$ cat config.mk
export PLATFORM = asap7
export DESIGN_NAME = rock_motor_driver
export DESIGN_NICKNAME = d
export VERILOG_FILES = /design/src/rtl/rock_motor_driver.sv
export SDC_FILE = /design/constraint.sdc
export NUM_CORES = 1
export LEC_CHECK = 0
export ABC_CLOCK_PERIOD_IN_PS = 310
export CELL_PAD_IN_SITES_DETAIL_PLACEMENT = 1
export CELL_PAD_IN_SITES_GLOBAL_PLACEMENT = 2
export CORE_MARGIN = 1
export CORE_UTILIZATION = 25
export CORNER = BC
export CTS_BUF_LIST = BUFx8_ASAP7_75t_R
export CTS_CLUSTER_SIZE = 14
export DETAILED_ROUTE_END_ITERATION = 10
export DONT_BUFFER_PORTS = 1
export PLACE_DENSITY_LB_ADDON = 0.12
export SETUP_SLACK_MARGIN = 30.0
export SLEW_MARGIN = 10
export SYNTH_ARGS = -nofsm -noshare
export SYNTH_HDL_FRONTEND = slang
export SYNTH_SLANG_ARGS = --single-unit
$ cat constraint.sdc
# times in ps, capacitances in fF
create_clock -name clk -period 310 [get_ports clk]
set_clock_uncertainty 5 [all_clocks]
set_input_delay 0 -clock clk [delete_from_list [all_inputs] [get_ports clk]]
set_output_delay 0 -clock clk [all_outputs]
set_load 5 [all_outputs]
$ cat src/rtl/rock_motor_driver.sv
`default_nettype none
// +----------------------------------------------------------------------------+
// | rock_motor_driver: swings a motor FWD/REV with PWM amplitude, brakes on stop |
// | Rev 1.0                                                                      |
// +----------------------------------------------------------------------------+
module rock_motor_driver #(
   parameter int unsigned TICK_DIV    = 50000,
   parameter int unsigned BRAKE_TICKS = 8
) (
   input  logic       clk,
   input  logic       reset,
   input  logic [3:0] A,
   input  logic [3:0] F,
   output logic       pwm,
   output logic       dir,
   output logic       brake,
   output logic       half_done
);

   localparam logic [15:0] TICK_LAST  = 16'(TICK_DIV - 1);
   localparam logic [4:0]  BRAKE_LOAD = 5'(BRAKE_TICKS);
   localparam logic [3:0]  PWM_LAST   = 4'd14;

   typedef enum logic [1:0] {
      IDLE  = 2'd0,
      FWD   = 2'd1,
      REV   = 2'd2,
      BRAKE = 2'd3
   } state_t;

   state_t      state, state_n;
   logic [15:0] tick_cnt, tick_cnt_n;
   logic [4:0]  half_cnt, half_cnt_n;
   logic [4:0]  brake_cnt, brake_cnt_n;
   logic [3:0]  pwm_cnt, pwm_cnt_n;
   logic [3:0]  a_l, a_l_n;
   logic [3:0]  f_l, f_l_n;
   logic        pwm_n, dir_n, brake_n, half_done_n;
   logic        tick;
   logic        af_ok;

   assign tick  = (tick_cnt == TICK_LAST);
   assign af_ok = (A != 4'd0) && (F != 4'd0);

   always_ff @(posedge clk) begin
      if (reset) begin
         state     <= IDLE;
         tick_cnt  <= 16'd0;
         half_cnt  <= 5'd0;
         brake_cnt <= 5'd0;
         pwm_cnt   <= 4'd0;
         a_l       <= 4'd0;
         f_l       <= 4'd0;
         pwm       <= 1'b0;
         dir       <= 1'b0;
         brake     <= 1'b0;
         half_done <= 1'b0;
      end else begin
         state     <= state_n;
         tick_cnt  <= tick_cnt_n;
         half_cnt  <= half_cnt_n;
         brake_cnt <= brake_cnt_n;
         pwm_cnt   <= pwm_cnt_n;
         a_l       <= a_l_n;
         f_l       <= f_l_n;
         pwm       <= pwm_n;
         dir       <= dir_n;
         brake     <= brake_n;
         half_done <= half_done_n;
      end
   end

   always_comb begin
      state_n     = state;
      tick_cnt_n  = tick ? 16'd0 : tick_cnt + 16'd1;
      half_cnt_n  = half_cnt;
      brake_cnt_n = brake_cnt;
      pwm_cnt_n   = pwm_cnt;
      a_l_n       = a_l;
      f_l_n       = f_l;
      half_done_n = 1'b0;

      case (state)
         IDLE: begin
            tick_cnt_n = 16'd0;
            pwm_cnt_n  = 4'd0;
            if (af_ok) begin
               state_n    = FWD;
               a_l_n      = A;
               f_l_n      = F;
               half_cnt_n = 5'd17 - {1'b0, F};
            end
         end
         FWD, REV: begin
            pwm_cnt_n = (pwm_cnt == PWM_LAST) ? 4'd0 : pwm_cnt + 4'd1;
            if (tick) begin
               if (half_cnt == 5'd1) begin
                  // Swing boundary: the only point where A/F are sampled mid-run
                  half_done_n = 1'b1;
                  if (af_ok) begin
                     state_n    = (state == FWD) ? REV : FWD;
                     a_l_n      = A;
                     f_l_n      = F;
                     half_cnt_n = 5'd17 - {1'b0, F};
                  end else begin
                     state_n     = BRAKE;
                     brake_cnt_n = BRAKE_LOAD;
                     pwm_cnt_n   = 4'd0;
                  end
               end else begin
                  half_cnt_n = half_cnt - 5'd1;
               end
            end
         end
         BRAKE: begin
            pwm_cnt_n = 4'd0;
            if (tick) begin
               if (brake_cnt == 5'd1) begin
                  state_n = IDLE;
               end else begin
                  brake_cnt_n = brake_cnt - 5'd1;
               end
            end
         end
         default: state_n = IDLE;
      endcase
   end

   // Outputs are decoded from next-state values so they line up with the new state
   always_comb begin
      pwm_n   = ((state_n == FWD) || (state_n == REV)) && (pwm_cnt_n < a_l_n);
      brake_n = (state_n == BRAKE);
      case (state_n)
         FWD:     dir_n = 1'b1;
         REV:     dir_n = 1'b0;
         BRAKE:   dir_n = dir;
         default: dir_n = 1'b0;
      endcase
   end

endmodule
`default_nettype wire

==> results of run 1 <==
-- stage by stage --
step / total power, mW / instances / setup WS [ps] / util [%]
after floorplan: 0.269 / 248 / 29.8 / -
after global placement: 0.274 / 324 / 24.2 / 27.2
after detailed placement: 0.273 / 324 / 22.3 / 27.2
after CTS: 0.441 / 357 / 30.6 / 29.6
after global routing: 0.451 / 363 / 30.5 / 30.1
final: 0.437 / 363 / 36.3 / 30.1
-- routing by layer --
metal	GRT usage, %	share of wire, %	up-vias
M6	0	0	0
M2	11.5	45	1248
M1	-	-	936
M5	1.51	2.4	0
M4	1.92	4.8	15
M3	9.26	47	55
M7	0	0	-
-- final timing paths --
path / end / slack (ps) / cells past startpoint
setup / recovery: pwm / 36 / 8
hold / removal: half_cnt[1] / 2 / 5
setup reg to reg: pwm / 36 / 8
hold reg to reg: tick_cnt[3] / 41 / 2
-- Yosys cell counts (all sizes together), types with 8 or more instances --
master	number
OA21	14
DFFHQN	40
OR3	11
BUF	8
AND3	26
AND2	17
OR4	11
NAND2	17
OAI21	9
INV	25
AO21	8
XNOR2	8
-- report_power, final --
group          switching, mW  leakage (nW)  internal (mW)  total [mW]
clock network         0.0804         0.973         0.0800       0.160
registers            0.00633          6.53          0.202       0.208
logic                 0.0328          16.3         0.0351      0.0679
total                  0.119          23.8          0.317       0.437
-- tightest hold or removal path, cell delays in order --
cell and delay [ps]:
BUFx2 12, AO33x2 18, NAND2x1 7, OA21x2 13
NOR2x1 6
-- layout make-up --
cell class	count	area, um^2	share of cell area, %
Multi-Input combinational cell	175	18.6	49.7
Sequential cell	40	11.7	31.2
Timing Repair Buffer	33	2.54	6.78
Tap cell	82	2.39	6.39
Inverter	25	1.09	2.92
Clock buffer	5	0.875	2.34
Clock inverter	3	0.277	0.740
-- flip-flops by register name, summed over array words and instances, names as in the netlist --
name / cells
tick_cnt: 16
brake_cnt: 5
half_cnt: 5
a_l: 4
pwm_cnt: 4
state: 2
brake: 1
dir: 1
half_done: 1
pwm: 1
-- kinds of logic (layout without fill, tap and decap cells) --
logic type | count (synthesis) | in the layout
AND/OR/NAND/NOR | 107 | 107
adder cells (fa/ha/maj) | 1 | 1
flip-flops | 40 | 40
buffers and inverters | 33 | 66
AO/OA/AOI/OAI | 54 | 54
XOR/XNOR | 13 | 13
-- what timing repair did --
item / CTS / global route
setup buffers: 1 / 6
resized for setup: 0 / 1
hold buffers: 24 / 0
setup endpoints to repair: 2 / 5
pin swaps: 0 / 4
hold endpoints to repair: 21 / 0
-- placed cells by master, fill, tap and decap left out, types with 9 or more instances in the layout --
master | netlist | final
DFFHQNx1 | 40 | 40
INVx1 | 25 | 25
BUFx2 | 8 | 24
OAI21x1 | 9 | 9
NAND2x1 | 17 | 17
BUFx3 | 0 | 9
OA21x2 | 14 | 14
AND3x1 | 25 | 25
AND2x2 | 17 | 17
==> results.json, run 1 <==
{
  "slowest_stage": "DFFHQNx1",
  "grt_max_degree": 17,
  "ys_ff_latch": 40,
  "maxSlewHeadroom_pct": 76.4,
  "timing.max_cap.violations": 0,
  "ios": 14,
  "m3_length_um": 317,
  "post-dp-hpwl_um": 467,
  "die_area_um2": 176,
  "wl_um": 671,
  "ys_seq_area_share_pct": 36.7,
  "min_path_type": "in2reg",
  "cp_data_arrival_time_ps": 303,
  "wl_m2_um": 304,
  "cts_tree": "built",
  "syn_area_um2": 31.8,
  "p_leak_nw": 23.8,
  "antenna_cells": 0,
  "nFillCells": 663,
  "hold_slack_ps": 1.61,
  "synthArstFlopShare_pct": 0,
  "synthToLayoutAreaGrowth_pct": 17.7,
  "crit_chain": "OR4x2 -> OR4x2 -> OR3x1 -> OR4x1 -> AO32x1 -> XNOR2x1 -> OA211x2 -> OA21x2",
  "required_ps": 340,
  "synth_compound_area_share_pct": 19.7,
  "clock_sinks": 40,
  "cts-root-buf": "BUFx8",
  "clock_path_buffers": 2,
  "p_per_area_mw_per_mm2": 11700,
  "synthAdderAreaFrac_pct": 0.412,
  "fin_crit_ps": 274,
  "synth.distinct_cells": 33,
  "yosys_warnings": 1,
  "grt_first_pass_wirelength_um": 1100,
  "drive_gt1_share_pct": 39.1,
  "syn_nets": 258,
  "synth_area_leaders": "DFFHQNx1 (37%), AND3x1 (6.9%), AND2x2 (4.7%)",
  "path_max_fanout": 5,
  "synth_cells": 248,
  "status": "finished, final reports clean",
  "nets": 290,
  "grt_remaining_overflow": 0,
  "rsz0062_at_grt": "no",
  "detail-route-antenna-nets": 0,
  "drc_errors": 0,
  "path_clk_slew_ps": 15,
  "drt_iter0_markers": 26,
  "die_h_um": 13.3,
  "initial_core_util_pct": 25.6,
  "clkLatencyLatePin_ps": 38,
  "synth-main-ff-cell": "DFFHQNx1",
  "worstMarginPinSlew_ps": 75.6,
  "port_buffers": 0,
  "synth_comb_area_leader": "simple AND/OR/NAND/NOR gates",
  "grt_pass1_vias": 2202,
  "critPathLaunchType": "flip-flop",
  "crit_top_cell": "OR4x2",
  "yosysTopAreaCell": "DFFHQNx1",
  "vdd.ir_drop.worst_v": 0.00514,
  "setup_viol": 0,
  "viasPerCell": 6.21,
  "end_kind": "flip-flop",
  "critical-path-top-delay-family": "simple AND/OR/NAND/NOR gates",
  "worstSetupPathType": "reg2reg",
  "hold_viol": 0,
  "routedWlPerCell_um": 1.85,
  "avgSynthCellArea_um2": 0.128,
  "design_area_um2": 37.4,
  "core-area_um2": 124,
  "fp-row-count": 41,
  "die_w_um": 13.3,
  "gp_congestion": 0.515,
  "synthXorXnorAreaFrac_pct": 6.60,
  "drtPass1Iterations": 3,
  "hp-start": "F[1]",
  "startpoint": "tick_cnt[2]",
  "min_period_over_period_pct": 88.3,
  "synth.top_cell.area_share_pct": 36.7,
  "ctsHtreeMaxLevel": 2,
  "max_stage_delay_ps": 41,
  "clock.fmax_ghz": 3.65,
  "routed-wl-m4_um": 32,
  "cts_made_buffers": 5,
  "yosys.area_share.simple_pct": 31.4,
  "slew_viol_final": 0,
  "setup_tns_ps": 0,
  "r2r-start": "tick_cnt[2]",
  "track_usage_pct": 4.93,
  "placed_cell_area_um2": 33.8,
  "critPathBufInv": 0,
  "via_count": 2254
}
Note: power is estimated with default switching activity, not from simulation.
==> run 2, diff against run 1 <==
--- a/config.mk
+++ b/config.mk
@@ -5,7 +5,7 @@
 export SDC_FILE = /design/constraint.sdc
 export NUM_CORES = 1
 export LEC_CHECK = 0
-export ABC_CLOCK_PERIOD_IN_PS = 310
+export ABC_CLOCK_PERIOD_IN_PS = 340
 export CELL_PAD_IN_SITES_DETAIL_PLACEMENT = 1
 export CELL_PAD_IN_SITES_GLOBAL_PLACEMENT = 2
 export CORE_MARGIN = 1
==> constraint.sdc (replaced) <==
# times in ps, capacitances in fF
create_clock -name clk -period 340 [get_ports clk]
set_clock_uncertainty 5 [all_clocks]
set_input_delay 0 -clock clk [delete_from_list [all_inputs] [get_ports clk]]
set_output_delay 0 -clock clk [all_outputs]
set_load 5 [all_outputs]
==> results.json, run 2 (synthesized netlist as in run 1, its figures left out) <==
{
  "cts_made_buffers": 5,
  "worstMarginPinSlew_ps": 73.5,
  "die_h_um": 13.3,
  "antenna_cells": 0,
  "grt_pass1_vias": 2196,
  "grt_remaining_overflow": 0,
  "routedWlPerCell_um": 1.87,
  "setup_tns_ps": 0,
  "track_usage_pct": 4.72,
  "clock_sinks": 40,
  "port_buffers": 0,
  "via_count": 2245,
  "rsz0062_at_grt": "no",
  "gp_congestion": 0.511,
  "nets": 280,
  "ctsHtreeMaxLevel": 2,
  "drt_iter0_markers": 21,
  "grt_first_pass_wirelength_um": 1070,
  "critPathLaunchType": "flip-flop",
  "detail-route-antenna-nets": 0,
  "slew_viol_final": 0,
  "path_clk_slew_ps": 13,
  "grt_max_degree": 17,
  "crit_chain": "OR4x2 -> OR4x2 -> OR3x2 -> OR2x2 -> OR4x2 -> OR3x1 -> NAND2x1 -> AND3x2",
  "vdd.ir_drop.worst_v": 0.00353,
  "die_area_um2": 176,
  "p_leak_nw": 22.4,
  "worstSetupPathType": "reg2reg",
  "nFillCells": 690,
  "max_stage_delay_ps": 48,
  "fin_crit_ps": 289,
  "timing.max_cap.violations": 0,
  "post-cts-setup-buffer-count": 0,
  "post-dp-hpwl_um": 463,
  "clkLatencyLatePin_ps": 37,
  "path_max_fanout": 6,
  "slowest_stage": "DFFHQNx1",
  "viasPerCell": 6.38,
  "clock_path_buffers": 2,
  "die_w_um": 13.3,
  "crit_top_cell": "OR4x2",
  "final_util_pct": 29.2,
  "cp_data_arrival_time_ps": 314,
  "largest_reg_flops": 16,
  "synthToLayoutAreaGrowth_pct": 14.2,
  "setup_viol": 0,
  "regMostFlops": "tick_cnt",
  "min_path_type": "in2reg",
  "end_kind": "flip-flop",
  "drtPass1Iterations": 2,
  "top_regs": "tick_cnt: 16 flops, brake_cnt: 5 flops, half_cnt: 5 flops",
  "cts-root-buf": "BUFx8",
  "ios": 14,
  "drive_gt1_share_pct": 36.3,
  "min_period_over_period_pct": 85.1,
  "required_ps": 364,
  "clock.fmax_ghz": 3.46,
  "most-common-layout-cells": "DFFHQNx1 (40), INVx1 (25), AND3x1 (25)",
  "hold_viol": 0,
  "cts_resized": 0,
  "cts_tree": "built",
  "maxSlewHeadroom_pct": 77.0,
  "fp-row-count": 41,
  "critical-path-top-delay-family": "simple AND/OR/NAND/NOR gates",
  "core-area_um2": 124,
  "final_common_cell": "DFFHQNx1",
  "status": "finished, final reports clean",
  "critPathBufInv": 0,
  "wl_um": 658,
  "initial_core_util_pct": 25.6,
  "drc_errors": 0,
  "p_per_area_mw_per_mm2": 10600
}
run 2: cell count changes in the layout (fill, tap and decap cells not counted), sizes merged:
cell,delta
INV,-1
BUF,-10
run 2: metrics by stage:
stage | hold slack, ps | setup slack [ps] | cells | area (um^2) | total power [mW]
6_report | 0.559 | 50.7 | 352 | 36.3 | 0.387
2_1_floorplan | 9.38 | 56.0 | 248 | 31.8 | 0.245
3_5_place_dp | -8.42 | 46.0 | 323 | 33.7 | 0.248
4_1_cts | 0.195 | 50.3 | 352 | 36.3 | 0.392
3_3_place_gp | -8.10 | 48.9 | 323 | 33.7 | 0.249
5_1_grt | 0.526 | 42.8 | 352 | 36.3 | 0.400
run 2: tightest hold or removal path: stages:
cell and delay, ps:
BUFx2 11, AO221x1 16, AND4x1 11, OA21x2 16
run 2: per-layer routing:
| layer | wire length [um] | GRT usage [%] |
|---|---|---|
| M7 | 0 | 0 |
| M6 | 0 | 0 |
| M5 | 17 | 1.60 |
| M4 | 25 | 1.52 |
| M3 | 302 | 9.10 |
| M2 | 313 | 10.9 |
run 2: cell type report:
cell class                      instances  area (um^2)  area share [%]
Multi-Input combinational cell        175         18.5            50.8
Sequential cell                        40         11.7            32.1
Tap cell                               82         2.39            6.58
Timing Repair Buffer                   23         1.69            4.65
Inverter                               25         1.09            3.01
Clock buffer                            5        0.875            2.41
Clock inverter                          2        0.146           0.401
run 2: what timing repair did:
action                     in CTS  in global routing
hold buffers                   22                  0
setup endpoints to repair       0                  0
hold endpoints to repair       21                  0
run 2: report_power, final:
group          total, mW  switching [mW]  internal [mW]
Combinational     0.0602          0.0290         0.0311
Sequential         0.191         0.00629          0.184
Clock              0.136          0.0660         0.0698
Total              0.387           0.101          0.285
run 2: worst paths after layout:
path,from,endpoint,slack [ps],cells after the start
worst max-delay path,tick_cnt[0],tick_cnt[15],51,8
worst min-delay path,A[2],pwm,0.6,4
worst max register to register,tick_cnt[0],tick_cnt[15],51,8
worst min register to register,tick_cnt[3],tick_cnt[3],41,2
==> run 3, diff against run 2 <==
--- a/config.mk
+++ b/config.mk
@@ -15,6 +15,7 @@
 export CTS_CLUSTER_SIZE = 14
 export DETAILED_ROUTE_END_ITERATION = 10
 export DONT_BUFFER_PORTS = 1
+export MAX_ROUTING_LAYER = M5
 export PLACE_DENSITY_LB_ADDON = 0.12
 export SETUP_SLACK_MARGIN = 30.0
 export SLEW_MARGIN = 10
==> results.json, run 3 (synthesized netlist as in run 1, its figures left out) <==
{
  "top_regs": "tick_cnt: 16 flops, brake_cnt: 5 flops, half_cnt: 5 flops",
  "clock_sinks": 40,
  "hold_viol": 0,
  "post-dp-hpwl_um": 468,
  "fin_crit_ps": 290,
  "cts_made_buffers": 5,
  "end_kind": "flip-flop",
  "cts_resized": 0,
  "ios": 14,
  "drc_errors": 0,
  "path_clk_slew_ps": 13,
  "clock.fmax_ghz": 3.45,
  "wl_um": 664,
  "nets": 283,
  "setup_tns_ps": 0,
  "critical-path-top-delay-family": "simple AND/OR/NAND/NOR gates",
  "slowest_stage": "DFFHQNx1",
  "die_w_um": 13.3,
  "path_max_fanout": 6,
  "drtPass1Iterations": 3,
  "cp_data_arrival_time_ps": 314,
  "grt_max_degree": 17,
  "critPathLaunchType": "flip-flop",
  "die_h_um": 13.3,
  "synthToLayoutAreaGrowth_pct": 15.5,
  "routedWlPerCell_um": 1.87,
  "detail-route-antenna-nets": 0,
  "nFillCells": 673,
  "viasPerCell": 6.12,
  "largest_reg_flops": 16,
  "drt_iter0_markers": 20,
  "worstSetupPathType": "reg2reg",
  "ctsHoldBuffers": 25,
  "min_path_type": "in2reg",
  "wl_m2_um": 317,
  "place_inst": 323,
  "slew_viol_final": 0,
  "min_period_over_period_pct": 85.1,
  "initial_core_util_pct": 25.6,
  "post-cts-setup-buffer-count": 0,
  "cts_tree": "built",
  "gp_congestion": 0.548,
  "clkLatencyLatePin_ps": 37,
  "track_usage_pct": 6.39,
  "timing.max_cap.violations": 0,
  "crit_top_cell": "OR4x2",
  "p_per_area_mw_per_mm2": 11000,
  "grt_pass1_vias": 2200,
  "die_area_um2": 176,
  "maxSlewHeadroom_pct": 76.6,
  "crit_chain": "OR4x2 -> OR4x2 -> OR3x2 -> OR2x2 -> OR4x2 -> OR3x1 -> NAND2x1 -> AND3x2",
  "most-common-layout-cells": "DFFHQNx1 (40), INVx1 (25), AND3x1 (25), BUFx2 (25)",
  "drive_gt1_share_pct": 37.2,
  "regMostFlops": "tick_cnt",
  "port_buffers": 0,
  "grt_first_pass_wirelength_um": 1110,
  "regArea_um2": 11.7,
  "grt_remaining_overflow": 0,
  "required_ps": 365,
  "setup_viol": 0,
  "ctsHtreeMaxLevel": 2,
  "m3_length_um": 303,
  "status": "finished, final reports clean",
  "fp-row-count": 41,
  "multi_input_area_um2": 18.5,
  "vdd.ir_drop.worst_v": 0.00457,
  "routed-wl-m4_um": 24,
  "via_count": 2178,
  "cts-root-buf": "BUFx8",
  "final_common_cell": "DFFHQNx1",
  "critPathBufInv": 0,
  "worstMarginPinSlew_ps": 75.0,
  "antenna_cells": 0,
  "stdcell_count": 356,
  "max_stage_delay_ps": 49,
  "clock_path_buffers": 2,
  "core-area_um2": 124,
  "p_leak_nw": 22.7,
  "rsz0062_at_grt": "no"
}
[run 3: where the power goes]
group	internal [mW]	leakage, nW	switching (mW)	total [mW]
Sequential	0.184	6.53	0.00629	0.191
Clock	0.0837	1.04	0.0693	0.153
Combinational	0.0320	15.1	0.0294	0.0614
[run 3: layer usage]
layer / GRT usage (%) / vias to the layer above / share of wire (%)
M6: - / 0 / 0
M2: 11.5 / 1193 / 48
M7: - / - / 0
M3: 9.14 / 47 / 46
M1: - / 923 / -
M4: 1.52 / 15 / 3.6
M5: 1.90 / 0 / 2.9
[run 3: worst paths after layout]
| path | cells after the start | to | from | slack [ps] |
|---|---|---|---|---|
| setup / recovery | 8 | tick_cnt[15] | tick_cnt[0] | 50 |
| setup reg to reg | 8 | tick_cnt[15] | tick_cnt[0] | 50 |
| hold / removal | 5 | half_cnt[4] | reset | 3 |
| hold reg to reg | 2 | tick_cnt[3] | tick_cnt[3] | 41 |
[run 3: metrics by stage]
stage	util (%)	worst slack (ps)	instance area, um^2	hold WS (ps)	total power [mW]
final	29.6	50.5	36.8	2.65	0.405
after floorplan	-	56.0	31.8	9.38	0.245
after global placement	27.1	48.9	33.7	-8.07	0.249
after detailed placement	27.1	46.6	33.7	-8.50	0.249
after CTS	29.6	50.5	36.8	1.29	0.410
after global routing	29.6	43.6	36.8	1.05	0.418
[run 3: tightest hold or removal path, stage by stage]
cell     delay (ps)
BUFx2            10
BUFx2            11
BUFx2            16
AOI21x1           6
BUFx2            13
[run 3: layout make-up]
class | instances | share of cell area [%]
Clock inverter | 2 | 0.476
Clock buffer | 6 | 2.86
Sequential cell | 40 | 31.7
Inverter | 25 | 2.98
Tap cell | 82 | 6.51
Timing Repair Buffer | 26 | 5.20
Multi-Input combinational cell | 175 | 50.3
